<file path="src/rtl/mem_access_unit.sv">
// Memory access sequencer: instruction fetch, data load and data store towards the RAM controller.
// Owns the PC and IR. Optional macro ADDR_FAULT_EN blocks accesses whose address has bit AW-1 set.
module mem_access_unit #(
    parameter int            AW       = 9,
    parameter logic [AW-1:0] RESET_PC = '0
) (
    input  logic          clk,
    input  logic          reset_n,
    input  logic          fetch_req,
    input  logic          ld_req,
    input  logic          st_req,
    input  logic          pc_load,
    input  logic [AW-1:0] addr_in,
    input  logic [AW-1:0] pc_in,
    input  logic [15:0]   st_data,
    output logic [1:0]    mem_cmd,
    output logic [AW-1:0] mem_addr,
    output logic [15:0]   write_data,
    input  logic [15:0]   read_data,
    output logic [AW-1:0] pc,
    output logic [15:0]   ir,
    output logic [15:0]   ld_data,
    output logic          busy,
    output logic          done,
    output logic          fault
);

    localparam logic [1:0] MNONE  = 2'b00;
    localparam logic [1:0] MREAD  = 2'b01;
    localparam logic [1:0] MWRITE = 2'b10;

    localparam logic [2:0] S_IDLE = 3'd0;
    localparam logic [2:0] S_IF1  = 3'd1;
    localparam logic [2:0] S_IF2  = 3'd2;
    localparam logic [2:0] S_LD1  = 3'd3;
    localparam logic [2:0] S_LD2  = 3'd4;
    localparam logic [2:0] S_ST   = 3'd5;
    localparam logic [2:0] S_DONE = 3'd6;

    logic [2:0]    state_q, state_d;
    logic [AW-1:0] pc_q, pc_d;
    logic [15:0]   ir_q, ir_d;
    logic [15:0]   ld_data_q, ld_data_d;
    logic [AW-1:0] addr_q, addr_d;
    logic [15:0]   wdata_q, wdata_d;
    logic          fault_q, fault_d;

    // NOTE: every variable gets a default before the case so no path can infer a latch.
    always_comb begin
        state_d   = state_q;
        pc_d      = pc_q;
        ir_d      = ir_q;
        ld_data_d = ld_data_q;
        addr_d    = addr_q;
        wdata_d   = wdata_q;
        fault_d   = 1'b0;
        case (state_q)
            S_IDLE: begin
                if (pc_load) begin
                    pc_d    = pc_in;
                    state_d = S_DONE;
                end else if (st_req) begin
`ifdef ADDR_FAULT_EN
                    if (addr_in[AW-1]) begin
                        fault_d = 1'b1;
                        state_d = S_DONE;
                    end else begin
                        addr_d  = addr_in;
                        wdata_d = st_data;
                        state_d = S_ST;
                    end
`else
                    addr_d  = addr_in;
                    wdata_d = st_data;
                    state_d = S_ST;
`endif
                end else if (ld_req) begin
`ifdef ADDR_FAULT_EN
                    if (addr_in[AW-1]) begin
                        fault_d = 1'b1;
                        state_d = S_DONE;
                    end else begin
                        addr_d  = addr_in;
                        state_d = S_LD1;
                    end
`else
                    addr_d  = addr_in;
                    state_d = S_LD1;
`endif
                end else if (fetch_req) begin
`ifdef ADDR_FAULT_EN
                    if (pc_q[AW-1]) begin
                        fault_d = 1'b1;
                        state_d = S_DONE;
                    end else begin
                        state_d = S_IF1;
                    end
`else
                    state_d = S_IF1;
`endif
                end
            end
            S_IF1: state_d = S_IF2;
            S_IF2: begin
                ir_d    = read_data;
                pc_d    = pc_q + AW'(1);
                state_d = S_DONE;
            end
            S_LD1: state_d = S_LD2;
            S_LD2: begin
                ld_data_d = read_data;
                state_d   = S_DONE;
            end
            S_ST:    state_d = S_DONE;
            S_DONE:  state_d = S_IDLE;
            default: state_d = S_IDLE;
        endcase
    end

    // NOTE: state registers use non-blocking assignments so all flops update together at the edge.
    always_ff @(posedge clk or negedge reset_n) begin
        if (!reset_n) begin
            state_q   <= S_IDLE;
            pc_q      <= RESET_PC;
            ir_q      <= 16'h0000;
            ld_data_q <= 16'h0000;
            addr_q    <= '0;
            wdata_q   <= 16'h0000;
            fault_q   <= 1'b0;
        end else begin
            state_q   <= state_d;
            pc_q      <= pc_d;
            ir_q      <= ir_d;
            ld_data_q <= ld_data_d;
            addr_q    <= addr_d;
            wdata_q   <= wdata_d;
            fault_q   <= fault_d;
        end
    end

    // Outputs decode from state alone, so an async reset drops mem_cmd without waiting for an edge.
    always_comb begin
        mem_cmd    = MNONE;
        mem_addr   = pc_q;
        write_data = 16'h0000;
        case (state_q)
            S_IF1, S_IF2: mem_cmd = MREAD;
            S_LD1, S_LD2: begin
                mem_cmd  = MREAD;
                mem_addr = addr_q;
            end
            S_ST: begin
                mem_cmd    = MWRITE;
                mem_addr   = addr_q;
                write_data = wdata_q;
            end
            default: mem_cmd = MNONE;
        endcase
    end

    assign pc      = pc_q;
    assign ir      = ir_q;
    assign ld_data = ld_data_q;
    assign busy    = (state_q != S_IDLE);
    assign done    = (state_q == S_DONE);

`ifdef ADDR_FAULT_EN
    assign fault = fault_q;
`else
    logic unused_fault;
    assign unused_fault = fault_q;
    assign fault        = 1'b0;
`endif

endmodule

</file>
<file path="config.mk">
export PLATFORM = ihp-sg13g2
export DESIGN_NAME = mem_access_unit
export DESIGN_NICKNAME = d
export VERILOG_FILES = /design/src/rtl/mem_access_unit.sv
export SDC_FILE = /design/constraint.sdc
export NUM_CORES = 1
export LEC_CHECK = 0
export BUFFER_PORTS_ARGS = -buffer_cell sg13g2_buf_2
export CAP_MARGIN = 10
export CORE_AREA = 22 22 130 133
export DETAILED_ROUTE_END_ITERATION = 7
export DIE_AREA = 0 0 152 155
export HOLD_SLACK_MARGIN = 0.06
export PLACE_DENSITY_LB_ADDON = 0.08
export SYNTH_ARGS = -nofsm -noshare
export SYNTH_HDL_FRONTEND = slang
export SYNTH_SLANG_ARGS = --single-unit
</file>
<file path="constraint.sdc">
create_clock -name clk -period 1.3 [get_ports clk]
set_input_delay 0.195 -clock clk [delete_from_list [all_inputs] [get_ports clk]]
set_output_delay 0.195 -clock clk [all_outputs]
set_load 0.1 [all_outputs]
</file>
# --- Word-level counts from Yosys, hierarchy flattened ---
# Index checks and enable logic that the tools add are counted.
classes:
  n_addsub: 1
  n_eq_ne: 8
  muxes: 12
  bitwise_logic: 1
  n_reduce_logical: 10
op_table:
  columns: ["cell", "n"]
  rows:
  - ["two-way mux 9 bit", 4]
  - ["one-hot mux 9 bit (2 select lines)", 1]
  - ["two-way mux 16 bit", 1]
  - ["two-way mux 3 bit", 4]
  - ["one-hot mux 3 bit (4 select lines)", 1]
  - ["adder 9 x 1 -> 9 bit (second input constant)", 1]
  - ["equality test 3 bit (second input constant)", 3]
  - ["equality test 3 x 2 -> 1 bit (second input constant)", 2]
  - ["AND reduction 3 bit", 2]
  - ["OR reduction 3 bit", 2]
  - ["!= test 5 bit (second input constant)", 1]
  - ["one-hot mux 2 bit (2 select lines)", 1]
  - ["nonzero test 2 bit", 2]
  - ["OR reduction 4 bit", 1]
  - ["equality test 3 x 1 -> 1 bit (second input constant)", 1]
  - ["logical NOT 3 bit", 1]
  - ["nonzero test 3 bit", 1]
  - ["!= test 2 bit (second input constant)", 1]
  - ["AND reduction 2 bit", 1]
  - ["NOT 1 bit", 1]
totals:
  register_bits: 69
  inputBits: 56
  word_cells: 38

# --- Depth between registers and ports, before layout ---
# Gate-level depths: netlist of the first run.
logic_depth:
  word_depth: 5
  mapped_depth: 7
  depth_no_buf: 4

# --- Worst setup path before layout of the first run ---
# OpenSTA, ideal clock, no wires.
synth_path:
  path_kind: "register to output"
  from: "register state_q[0]"
  to: "output port mem_cmd[0]"
  arrival_time_ns: 1.425
  required_time_ns: 1.105
  setup_slack_ns: -0.320
  path_stages_with_launch: 5
  n_path_buf: 1
  cell_sequence: "dfrbpq_1 nor2_1 buf_1 nand2b_1 and2_1"
synth_via:
  elab_chain_cells: 3
synth_lines:
  columns: ["item", "line_no", "source"]
  rows:
  - ["start, declared", "40", "logic [2:0] state_q, state_d;"]
  - ["start signal, assigned", "131", "state_q <= state_d;"]
  - ["equality test 3 x 2 -> 1 bit (tied with other cells)", "146", "case (state_q)"]
  - ["OR reduction 4 bit (no line)", null, null]
  - ["one-hot mux 2 bit (2 select lines) (*)", "146", null]
  - ["end, declared", "16", "output logic [1:0] mem_cmd,"]
# Every way passes the cells marked *; elsewhere a longest branch is shown, timed or not.

# --- Worst setup path after layout of the first run ---
layout_path:
  from: "register state_q[2]"
  to: "output port mem_addr[7]"
layout_via:
  elab_chain_cells: 3
layout_lines:
  columns: ["item", "line_no", "source"]
  rows:
  - ["equality test 3 bit or equality test 3 x 2 -> 1 bit (tied branches)", "146", null]
  - ["OR reduction 3 bit (no line) (*)", null, null]
  - ["two-way mux 9 bit (*)", "146", null]
  - ["end, declared", "17", "output logic [AW-1:0] mem_addr,"]
# Marks and branches as above.

==> results of run 1 <==
area by class of cell:
class | count | area, um2 | share of cell area (%)
tie | 1 | 7.26 | 0.0764
inverter | 8 | 43.5 | 0.459
sequential | 69 | 3390 | 35.7
clock buffer | 17 | 392 | 4.13
multi-input combinational | 165 | 2150 | 22.6
clock inverter | 11 | 59.9 | 0.630
timing repair buffer | 221 | 3460 | 36.4
flip-flops by register name, summed over array words and instances (netlist names):
| register | count |
|---|---|
| ir | 16 |
| ld_data | 16 |
| wdata_q | 16 |
| addr_q | 9 |
| pc | 9 |
| state_q | 3 |
power groups by stage:
stage	logic, mW	clock network [mW]	registers, mW
finish	7.08	1.55	4.73
global route	7.34	1.67	4.81
CTS	6.94	1.57	4.72
detailed placement	6.57	0	4.75
global placement	6.53	0	4.72
floorplan	2.51	0	6.75
cell families (layout without fill, tap and decap cells):
family | after synthesis | count (layout) | synth area share [%]
muxes | 60 | 60 | 19.2
buffers and inverters | 22 | 257 | 3.62
DFF | 69 | 69 | 59.7
other | 1 | 1 | 0.128
xor gates and xnor gates | 1 | 1 | 0.256
AOI/OAI and AO/OA | 33 | 33 | 5.79
and+or+nand+nor | 71 | 71 | 11.3
final timing paths:
kind	startpoint	end	slack, ns	depth (start not counted)
min in group asynchronous	reset_n	wdata_q[10]$_DFFE_PN0P_	0.10	1
worst max register to register	state_q[2]$_DFFE_PN0P_	wdata_q[9]$_DFFE_PN0P_	0.08	8
max in group asynchronous	reset_n	ir[12]$_DFFE_PN0P_	0.66	4
worst min register to register	addr_q[3]$_DFFE_PN0P_	addr_q[3]$_DFFE_PN0P_	0.32	1
worst min-delay path	pc_in[8]	pc[8]$_DFFE_PN0P_	0.07	3
worst max-delay path	state_q[2]$_DFFE_PN0P_	mem_addr[7]	-0.16	7
cell usage after synthesis, types with 4 or more instances:
cell and count:
sg13g2_a21oi_1 4, sg13g2_a221oi_1 4, sg13g2_a22oi_1 4, sg13g2_and2_1 22
sg13g2_buf_1 5, sg13g2_buf_2 6, sg13g2_dfrbpq_1 69, sg13g2_inv_1 8
sg13g2_mux2_1 60, sg13g2_nand2_1 8, sg13g2_nand2b_1 4, sg13g2_nand3_1 5
sg13g2_nor2_1 9, sg13g2_nor2b_1 4, sg13g2_nor3_1 5, sg13g2_o21ai_1 21
cells in the final DEF, fill, tap and decap left out, drive strengths merged:
cell type      n
nand2b         4
nand4          3
buf          193
nor4           1
tielo          1
nor3           5
dlygate4sd3   45
dfrbpq        69
mux2          60
xnor2          1
and4           1
nand3b         1
o21ai         21
nor2          12
or2            2
nor2b          4
a22oi          4
a21oi          4
inv           19
and2          23
nand2          9
and3           1
nand3          5
a221oi         4
per-layer routing:
metal   vias to the layer above  part of all wire, %  wire length [um]
Metal5                        -                    0                 0
Metal4                        0                  1.6               216
Metal3                       35                   43              5910
Metal2                     1244                   56              7770
Metal1                     1405                    -                 -
worst reg2reg max path, stage delays in order, from the launching register on:
cell and delay [ns]:
sg13g2_dfrbpq_2 0.20, sg13g2_buf_1 0.08, sg13g2_buf_2 0.08, sg13g2_nor2_2 0.06, sg13g2_buf_2 0.12, sg13g2_and2_2 0.13
sg13g2_nand2_2 0.09, sg13g2_buf_1 0.18, sg13g2_mux2_1 0.17
stage by stage:
| stage | cell area, um2 | setup WS (ns) | instances |
|---|---|---|---|
| global placement | 7870 | 0.110 | 403 |
| global route | 9500 | -0.232 | 492 |
| finish | 9500 | -0.157 | 492 |
| floorplan | 5710 | -0.252 | 257 |
| CTS | 9210 | -0.133 | 481 |
| detailed placement | 7880 | 0.0466 | 404 |
what timing repair did:
item                                    CTS  global route
hold buffers                             37             8
gates resized for setup                  32            24
setup buffers                            12             4
endpoints found under the setup margin   29            42
hold endpoints to repair                 43            13
pin swaps                                12             6
==> results.toml, run 1 <==
[timing]
fin_setup_tns_ns = -2.83
maxSlewViolCount = 0
finalSetupViolations = 26
final.setup_skew_ns = 0.00325
fin_ws_ns = -0.157
timing_worst_slew_pin_value_ns = 0.248
final_min_period_over_clock_period_pct = 112
max_fanout_violation_count = 1
timing.fmax_ghz = 0.686
time_the_final_worst_path_needs_with_i_o_delays_and_setup_ns = 1.46
final-hold-violation-count = 0
worst_hold_margin_ns = 0.0739
slew-limit-headroom_pct = 90.1
unrepaired_setup_endpoints_after_global_routing = "true"

[power]
combinational_fraction_of_design_power_pct = 53.0
cellLeakagePower_nw = 263
power_per_cell_area_nw_per_um2 = 1410
switching_share_pct = 40.5
design_power_total_mw = 13.4
power.switching_mw = 5.41
power.clock.fraction_pct = 11.6
power.share.sequential_pct = 35.4
power.ir.vdd_worst_mv = 11.6
internal-power_mw = 7.94

[final_layout]
area_growth_pct = 67.6
drive_above_1_share_pct = 41.9
number_of_filler_instances_in_the_final_layout = 425
insertedDiodeCount = 0
finalNetCount = 539
layout.core_utilization_pct = 80.6

[route]
detail-route-antenna-nets = 0
detail_route.vias_per_cell = 5.46
post_drt_wl_per_cell_um = 28.2
drc_errors = 0
initialDrtViolationCount = 175
drt_wl_total_mm = 13.9
vias = 2684
dr_pass1_iterations = 4

[job]
max-cap-violations = 0

[global_routing]
global_route.overflow_total = 0
grt.busiest_layer = "Metal2"
use_metal3_pct = 12.5
grt_start_max_net_pins = 17
track_usage_pct = 7.95
groute.layer.metal2.usage_pct = 20.4
grt_antenna_before_repair = 0
grtUsagemetal4_pct = 0
wire_length_of_the_first_global_routing_pass_mm = 20.5
number_of_global_route_vias_before_repair = 2946

[worst_setup_path]
cp_data_required_time_ns = 1.11
critPathArrivalTime_ns = 1.26
crit_path_end_kind = "primary output"
timing.critical_path.slowest_stage_cell = "sg13g2_dfrbpq_2"
timing.critical_path.fanout_max = 8
critical_path_s_largest_stage_delay_ns = 0.20
cp-start-kind = "flop"
critical-path-top-delay-family = "buffers and inverters"
worst-setup-path-type = "reg -> out"
crit_buf_inv = 3
critical_path_cell_by_cell = "nand2b_1, o21ai_1, buf_8, buf_16, nand2_2, o21ai_1, buf_16"

[yosys]
synth_fp_nets = 313
synthDistinctLibCells = 28
top_cells_by_area_in_the_synthesized_netlist = "sg13g2_dfrbpq_1 (60%), sg13g2_mux2_1 (19%), sg13g2_and2_1 (3.5%)"
synth_top_area_share_pct = 59.7
seq_area_frac_synth_pct = 59.7
yosysWarningCount = 1
synth-seq-cells = 69
synth_cells = 257
syn-mean-instance-area_um2 = 22.0
post-synth-top-area-cell = "sg13g2_dfrbpq_1"
ys.flop_type = "sg13g2_dfrbpq_1"
netlist_area_um2 = 5670

[cts]
cts.htree.levels = 4
cts_tree = "done"
cts_made_buffers = 17
clk-insertion-delay-late_ns = 0.33
clock_tree.root_cell = "sg13g2_buf_4"
clock_tree.buffer_depth = 2
clk_transition_reported_paths_ns = 0.03
cts_num_sinks = 69

[floorplan]
io-pin-count = 127
core-area_um2 = 11800
die_h_um = 155
num_rows = 29
die_area_um2 = 23600
start_util_pct = 48.1
taps = 0
chipWidth_um = 152

[placement]
dpl.hpwl_mm = 10.2
placer_s_final_routability_congestion_estimate = 0.558
portBuffers = 125

[outcome]
failed_checks = "fanout limit, setup timing"
status = "finished with violations"

[worst_hold_path]
hp-class = "in -> reg"
No activity file was read; power rests on OpenSTA's default activity.
==> run 2, diff against run 1 <==
--- a/config.mk
+++ b/config.mk
@@ -5,11 +5,11 @@
 export SDC_FILE = /design/constraint.sdc
 export NUM_CORES = 1
 export LEC_CHECK = 0
-export BUFFER_PORTS_ARGS = -buffer_cell sg13g2_buf_2
 export CAP_MARGIN = 10
 export CORE_AREA = 22 22 130 133
 export DETAILED_ROUTE_END_ITERATION = 7
 export DIE_AREA = 0 0 152 155
+export DONT_BUFFER_PORTS = 1
 export HOLD_SLACK_MARGIN = 0.06
 export PLACE_DENSITY_LB_ADDON = 0.08
 export SYNTH_ARGS = -nofsm -noshare
==> run 2 against run 1 <==
Effect of this change:
- the run still ends with fanout limit, setup timing unresolved
- register-to-register slack worse by 0.06 ns
- via count down 10%
- global-route usage down 0.47 points
- wire length down 4.8%
- power down 3.8%
- fmax down 1.5%
- sequential share of layout area up 3.6 points
- die area unchanged
- non-clock buffer count down 64
- critical path type unchanged
==> results.toml, run 2 (synthesized netlist as in run 1, its figures left out) <==
[outcome]
status = "finished with violations"
failed_checks = "fanout limit, setup timing"

[cts]
clock_tree.buffer_depth = 2
cts.htree.levels = 4
cts_made_buffers = 17
cts_tree = "done"
clk-insertion-delay-late_ns = 0.33
clk_transition_reported_paths_ns = 0.03
clock_tree.root_cell = "sg13g2_buf_4"
cts_num_sinks = 69

[global_routing]
track_usage_pct = 7.48
number_of_global_route_vias_before_repair = 2706
global_route.overflow_total = 0
wire_length_of_the_first_global_routing_pass_mm = 19.2
grt_antenna_before_repair = 0
grt_start_max_net_pins = 70

[worst_setup_path]
critical_path_s_largest_stage_delay_ns = 0.19
timing.rr.end = "ir[7]$_DFFE_PN0P_"
crit_path_end_kind = "primary output"
cp_common_cell = "sg13g2_buf_8"
timing.critical_path.fanout_max = 7
cp_data_required_time_ns = 1.11
regToRegStartpoint = "state_q[2]$_DFFE_PN0P_"
worst-setup-path-type = "reg -> out"
setup.reg_to_reg.worst_slack_ns = 0.02
critPathArrivalTime_ns = 1.28
worstRegToRegCells = 9
timing.critical_path.slowest_stage_cell = "sg13g2_dfrbpq_2"
critical_path_cell_by_cell = "nand2b_1, o21ai_1, buf_8, buf_16, mux2_1, buf_8"
cp-start-kind = "flop"

[route]
vias = 2409
dr_wl_metal3_mm = 5.76
metal4_wirelength_um = 80
wl_metal2_mm = 7.39
post_drt_wl_per_cell_um = 30.6
detail_route.vias_per_cell = 5.58
drc_errors = 0
dr_pass1_iterations = 4
drt_wl_total_mm = 13.2
initialDrtViolationCount = 110
detail-route-antenna-nets = 0

[worst_hold_path]
holdCritStartpoint = "pc_load"
min_delay_path_depth = 3
hp-class = "in -> reg"
hold-path-endpoint = "state_q[2]$_DFFE_PN0P_"

[final_layout]
number_of_filler_instances_in_the_final_layout = 459
drive_above_1_share_pct = 29.2
multi_input_logic_area_um2 = 2140
stdcell_count = 432
post-route-cell-area_um2 = 8630
final_cell_mix = "sg13g2_dfrbpq_1 (64), sg13g2_mux2_1 (60), sg13g2_dlygate4sd3_1 (56)"
area_growth_pct = 52.3
mostFrequentLayoutCell = "sg13g2_dfrbpq_1"
layout.area.seq_um2 = 3390
insertedDiodeCount = 0
finalNetCount = 475

[timing]
worst_hold_margin_ns = 0.0826
maxSlewViolCount = 0
final-hold-violation-count = 0
unrepaired_setup_endpoints_after_global_routing = "true"
final.setup_skew_ns = 0.00360
slew-limit-headroom_pct = 82.8
final_min_period_over_clock_period_pct = 114
finalSetupViolations = 25
time_the_final_worst_path_needs_with_i_o_delays_and_setup_ns = 1.48
timing_worst_slew_pin_value_ns = 0.432
fin_ws_ns = -0.180
timing.fmax_ghz = 0.676
max_fanout_violation_count = 2

[floorplan]
die_area_um2 = 23600
die_h_um = 155
taps = 0
start_util_pct = 48.1
core-area_um2 = 11800
io-pin-count = 127
num_rows = 29
chipWidth_um = 152

[placement]
placer_s_final_routability_congestion_estimate = 0.552
total_instance_count_after_detailed_placement = 331
dpl.hpwl_mm = 9.27
portBuffers = 0
dpl-instance-area_um2 = 6880
preCtsSetupSlack_ns = 0.119

[power]
power_per_cell_area_nw_per_um2 = 1490
power.ir.vdd_worst_mv = 21.4
cellLeakagePower_nw = 299
design_power_total_mw = 12.8

[job]
max-cap-violations = 0
==> run 2: cell types whose count changed in the layout (fill, tap and decap cells not counted), sizes merged <==
cell	delta
buf	-71
dlygate4sd3	+11
==> run 2: cell type report <==
cell class / instances / area share [%]
sequential: 69 / 39.3
timing repair buffer: 157 / 29.8
clock buffer: 21 / 4.88
clock inverter: 11 / 0.694
tie: 1 / 0.0841
multi-input combinational: 165 / 24.7
inverter: 8 / 0.505
==> run 2: worst max-delay path by stage <==
stage	start	end	cells after the start
CTS	state_q[2]$_DFFE_PN0P_	mem_addr[0]	6
global placement	state_q[0]$_DFFE_PN0P_	mem_addr[7]	7
floorplan	state_q[1]$_DFFE_PN0P_	mem_addr[1]	6
detailed placement	state_q[0]$_DFFE_PN0P_	mem_addr[3]	7
finish	state_q[2]$_DFFE_PN0P_	mem_addr[0]	6
global route	state_q[2]$_DFFE_PN0P_	mem_addr[6]	6
==> run 2: report_power, final <==
group	internal (mW)	total [mW]	switching, mW
sequential	4.31	4.71	0.393
clock	0.986	1.60	0.614
combinational	2.22	6.54	4.31
total	7.52	12.8	5.32
==> run 2: per-stage QoR <==
step	TNS, ns	util [%]
5_1_grt	-4.04	73.2
6_report	-1.63	73.2
2_1_floorplan	-1.73	-
3_5_place_dp	0	58.4
3_3_place_gp	0	58.4
4_1_cts	-1.59	71.4
==> run 2: repair_timing <==
item | in CTS | in global routing
setup buffers | 13 | 3
pin swaps | 5 | 5
hold buffers | 53 | 4
endpoints found under the hold margin | 136 | 67
gates resized for setup | 14 | 26
setup endpoints to repair | 25 | 41
==> run 2: routing by layer <==
| metal | vias up | GRT usage (%) | share of wire, % |
|---|---|---|---|
| Metal5 | - | 0 | 0 |
| Metal4 | 0 | 0 | 0.60 |
| Metal3 | 18 | 11.8 | 44 |
| Metal2 | 1099 | 19.1 | 56 |
| Metal1 | 1292 | - | - |
==> run 2: worst max-delay path, delay by kind of cell (launching register included) <==
family | cells | cell delay (ns)
AOI/OAI and AO/OA | 1 | 0.17
buffers and inverters | 3 | 0.33
DFF | 1 | 0.19
muxes | 1 | 0.17
and+or+nand+nor | 1 | 0.09
==> run 3, diff against run 2 <==
==> constraint.sdc (replaced) <==
create_clock -name clk -period 1.3 [get_ports clk]
set_input_delay 0.26 -clock clk [delete_from_list [all_inputs] [get_ports clk]]
set_output_delay 0.26 -clock clk [all_outputs]
set_load 0.1 [all_outputs]
==> run 3 against run 2 <==
Effect of this change:
- the flow still finishes with violations (fanout limit, setup timing)
- clock power about the same
- sequential cell count unchanged
- combinational power down 19%
- non-clock buffer count down 23
- core utilization down 2.4 points
- final area down 3.3%
- critical path type unchanged
==> results.toml, run 3 (synthesized netlist as in run 1, its figures left out) <==
[placement]
preCtsSetupSlack_ns = 0.0669
dpl-instance-area_um2 = 6810
portBuffers = 0
dpl.hpwl_mm = 9.40
placer_s_final_routability_congestion_estimate = 0.552

[cts]
clock_tree.buffer_depth = 2
clock_tree.root_cell = "sg13g2_buf_4"
clk-insertion-delay-late_ns = 0.33
cts.htree.levels = 4
cts_made_buffers = 17
clk_transition_reported_paths_ns = 0.04
cts_tree = "done"
cts_num_sinks = 69

[final_layout]
insertedDiodeCount = 0
drive_above_1_share_pct = 25.9
post-route-cell-area_um2 = 8350
final_cell_mix = "sg13g2_dfrbpq_1 (65), sg13g2_mux2_1 (60), sg13g2_dlygate4sd3_1 (49)"
finalNetCount = 452
area_growth_pct = 47.3
mostFrequentLayoutCell = "sg13g2_dfrbpq_1"
layout.core_utilization_pct = 70.8

[floorplan]
core-area_um2 = 11800
die_area_um2 = 23600
chipWidth_um = 152
taps = 0
start_util_pct = 48.1
io-pin-count = 127
die_h_um = 155
num_rows = 29

[route]
dr_pass1_iterations = 4
detail-route-antenna-nets = 0
drt_wl_total_mm = 12.9
initialDrtViolationCount = 112
vias = 2360
drc_errors = 0
post_drt_wl_per_cell_um = 31.4
detail_route.vias_per_cell = 5.77

[power]
cellLeakagePower_nw = 315
power.ir.vdd_worst_mv = 21.1
power_per_cell_area_nw_per_um2 = 1500
design_power_total_mw = 12.5

[global_routing]
global_route.overflow_total = 0
number_of_global_route_vias_before_repair = 2618
grt.busiest_layer = "Metal2"
grtUsagemetal4_pct = 0.159
use_metal3_pct = 12.2
grt_antenna_before_repair = 0
wire_length_of_the_first_global_routing_pass_mm = 19.3
grt_start_max_net_pins = 66
groute.layer.metal2.usage_pct = 18.7
track_usage_pct = 7.55

[timing]
fin_setup_tns_ns = -3.64
max_fanout_violation_count = 1
final.setup_skew_ns = 0.00354
timing_worst_slew_pin_value_ns = 0.454
slew-limit-headroom_pct = 81.9
final_min_period_over_clock_period_pct = 116
maxSlewViolCount = 0
unrepaired_setup_endpoints_after_global_routing = "true"
finalSetupViolations = 28
fin_ws_ns = -0.202
timing.fmax_ghz = 0.666
final-hold-violation-count = 0
time_the_final_worst_path_needs_with_i_o_delays_and_setup_ns = 1.50

[worst_setup_path]
cp_data_required_time_ns = 1.04
worst-setup-path-type = "reg -> out"
critPathArrivalTime_ns = 1.24
crit_path_end_kind = "primary output"
cp-start-kind = "flop"
timing.critical_path.fanout_max = 4

[job]
max-cap-violations = 0

[outcome]
status = "finished with violations"
failed_checks = "fanout limit, setup timing"

[worst_hold_path]
hp-class = "in -> async"
-- run 3: cell count changes in the layout (fill, tap and decap cells not counted), sizes merged --
cell and change:
dlygate4sd3 -7, buf -16
-- run 3: layout make-up --
class / instances / area, um2
Fill cell: 470 / 3440
Sequential cell: 69 / 3390
Timing Repair Buffer: 134 / 2310
Multi-Input combinational cell: 165 / 2120
Clock buffer: 21 / 421
Clock inverter: 11 / 59.9
Inverter: 8 / 43.5
Tie cell: 1 / 7.26
-- run 3: power breakdown --
group / internal (mW) / switching [mW]
clock: 0.985 / 0.612
sequential: 4.32 / 1.29
combinational: 1.99 / 3.32
total: 7.29 / 5.22
-- run 3: final timing paths --
path,depth (start not counted),from,slack [ns],to
max reg2reg,7,state_q[1]$_DFFE_PN0P_,0.13,wdata_q[11]$_DFFE_PN0P_
max,5,state_q[2]$_DFFE_PN0P_,-0.20,mem_addr[6]
max in group asynchronous,1,reset_n,0.76,wdata_q[4]$_DFFE_PN0P_
min reg2reg,1,ld_data[0]$_DFFE_PN0P_,0.32,ld_data[0]$_DFFE_PN0P_
min in group clk,2,pc_in[0],0.09,pc[0]$_DFFE_PN0P_
min,0,reset_n,0.04,wdata_q[5]$_DFFE_PN0P_
-- run 3: timing repair --
action,4_1_cts,5_1_grt
cloned,0,0
hold buffers,49,0
setup endpoints to repair,29,29
pin swaps,13,6
setup buffers,6,2
endpoints found under the hold margin,65,0
gates resized for setup,22,6
-- run 3: worst max-delay path, cell delays in order, from the launching register on --
cell and delay [ns]:
sg13g2_dfrbpq_2 0.19, sg13g2_nand2b_1 0.08, sg13g2_o21ai_1 0.18, sg13g2_buf_2 0.15, sg13g2_mux2_1 0.19, sg13g2_buf_8 0.12
-- run 3: per-stage QoR --
step	instances	hold slack [ns]
floorplan	257	0.298
global placement	320	0.307
detailed placement	320	0.309
CTS	407	0.0726
global route	409	0.0617
finish	409	0.0417
-- run 3: metal layers --
| layer | part of all wire, % | up-vias | wire length [um] |
|---|---|---|---|
| Metal5 | 0 | - | 0 |
| Metal4 | 1.1 | 0 | 140 |
| Metal3 | 46 | 20 | 5870 |
| Metal2 | 53 | 1096 | 6840 |
| Metal1 | - | 1244 | - |
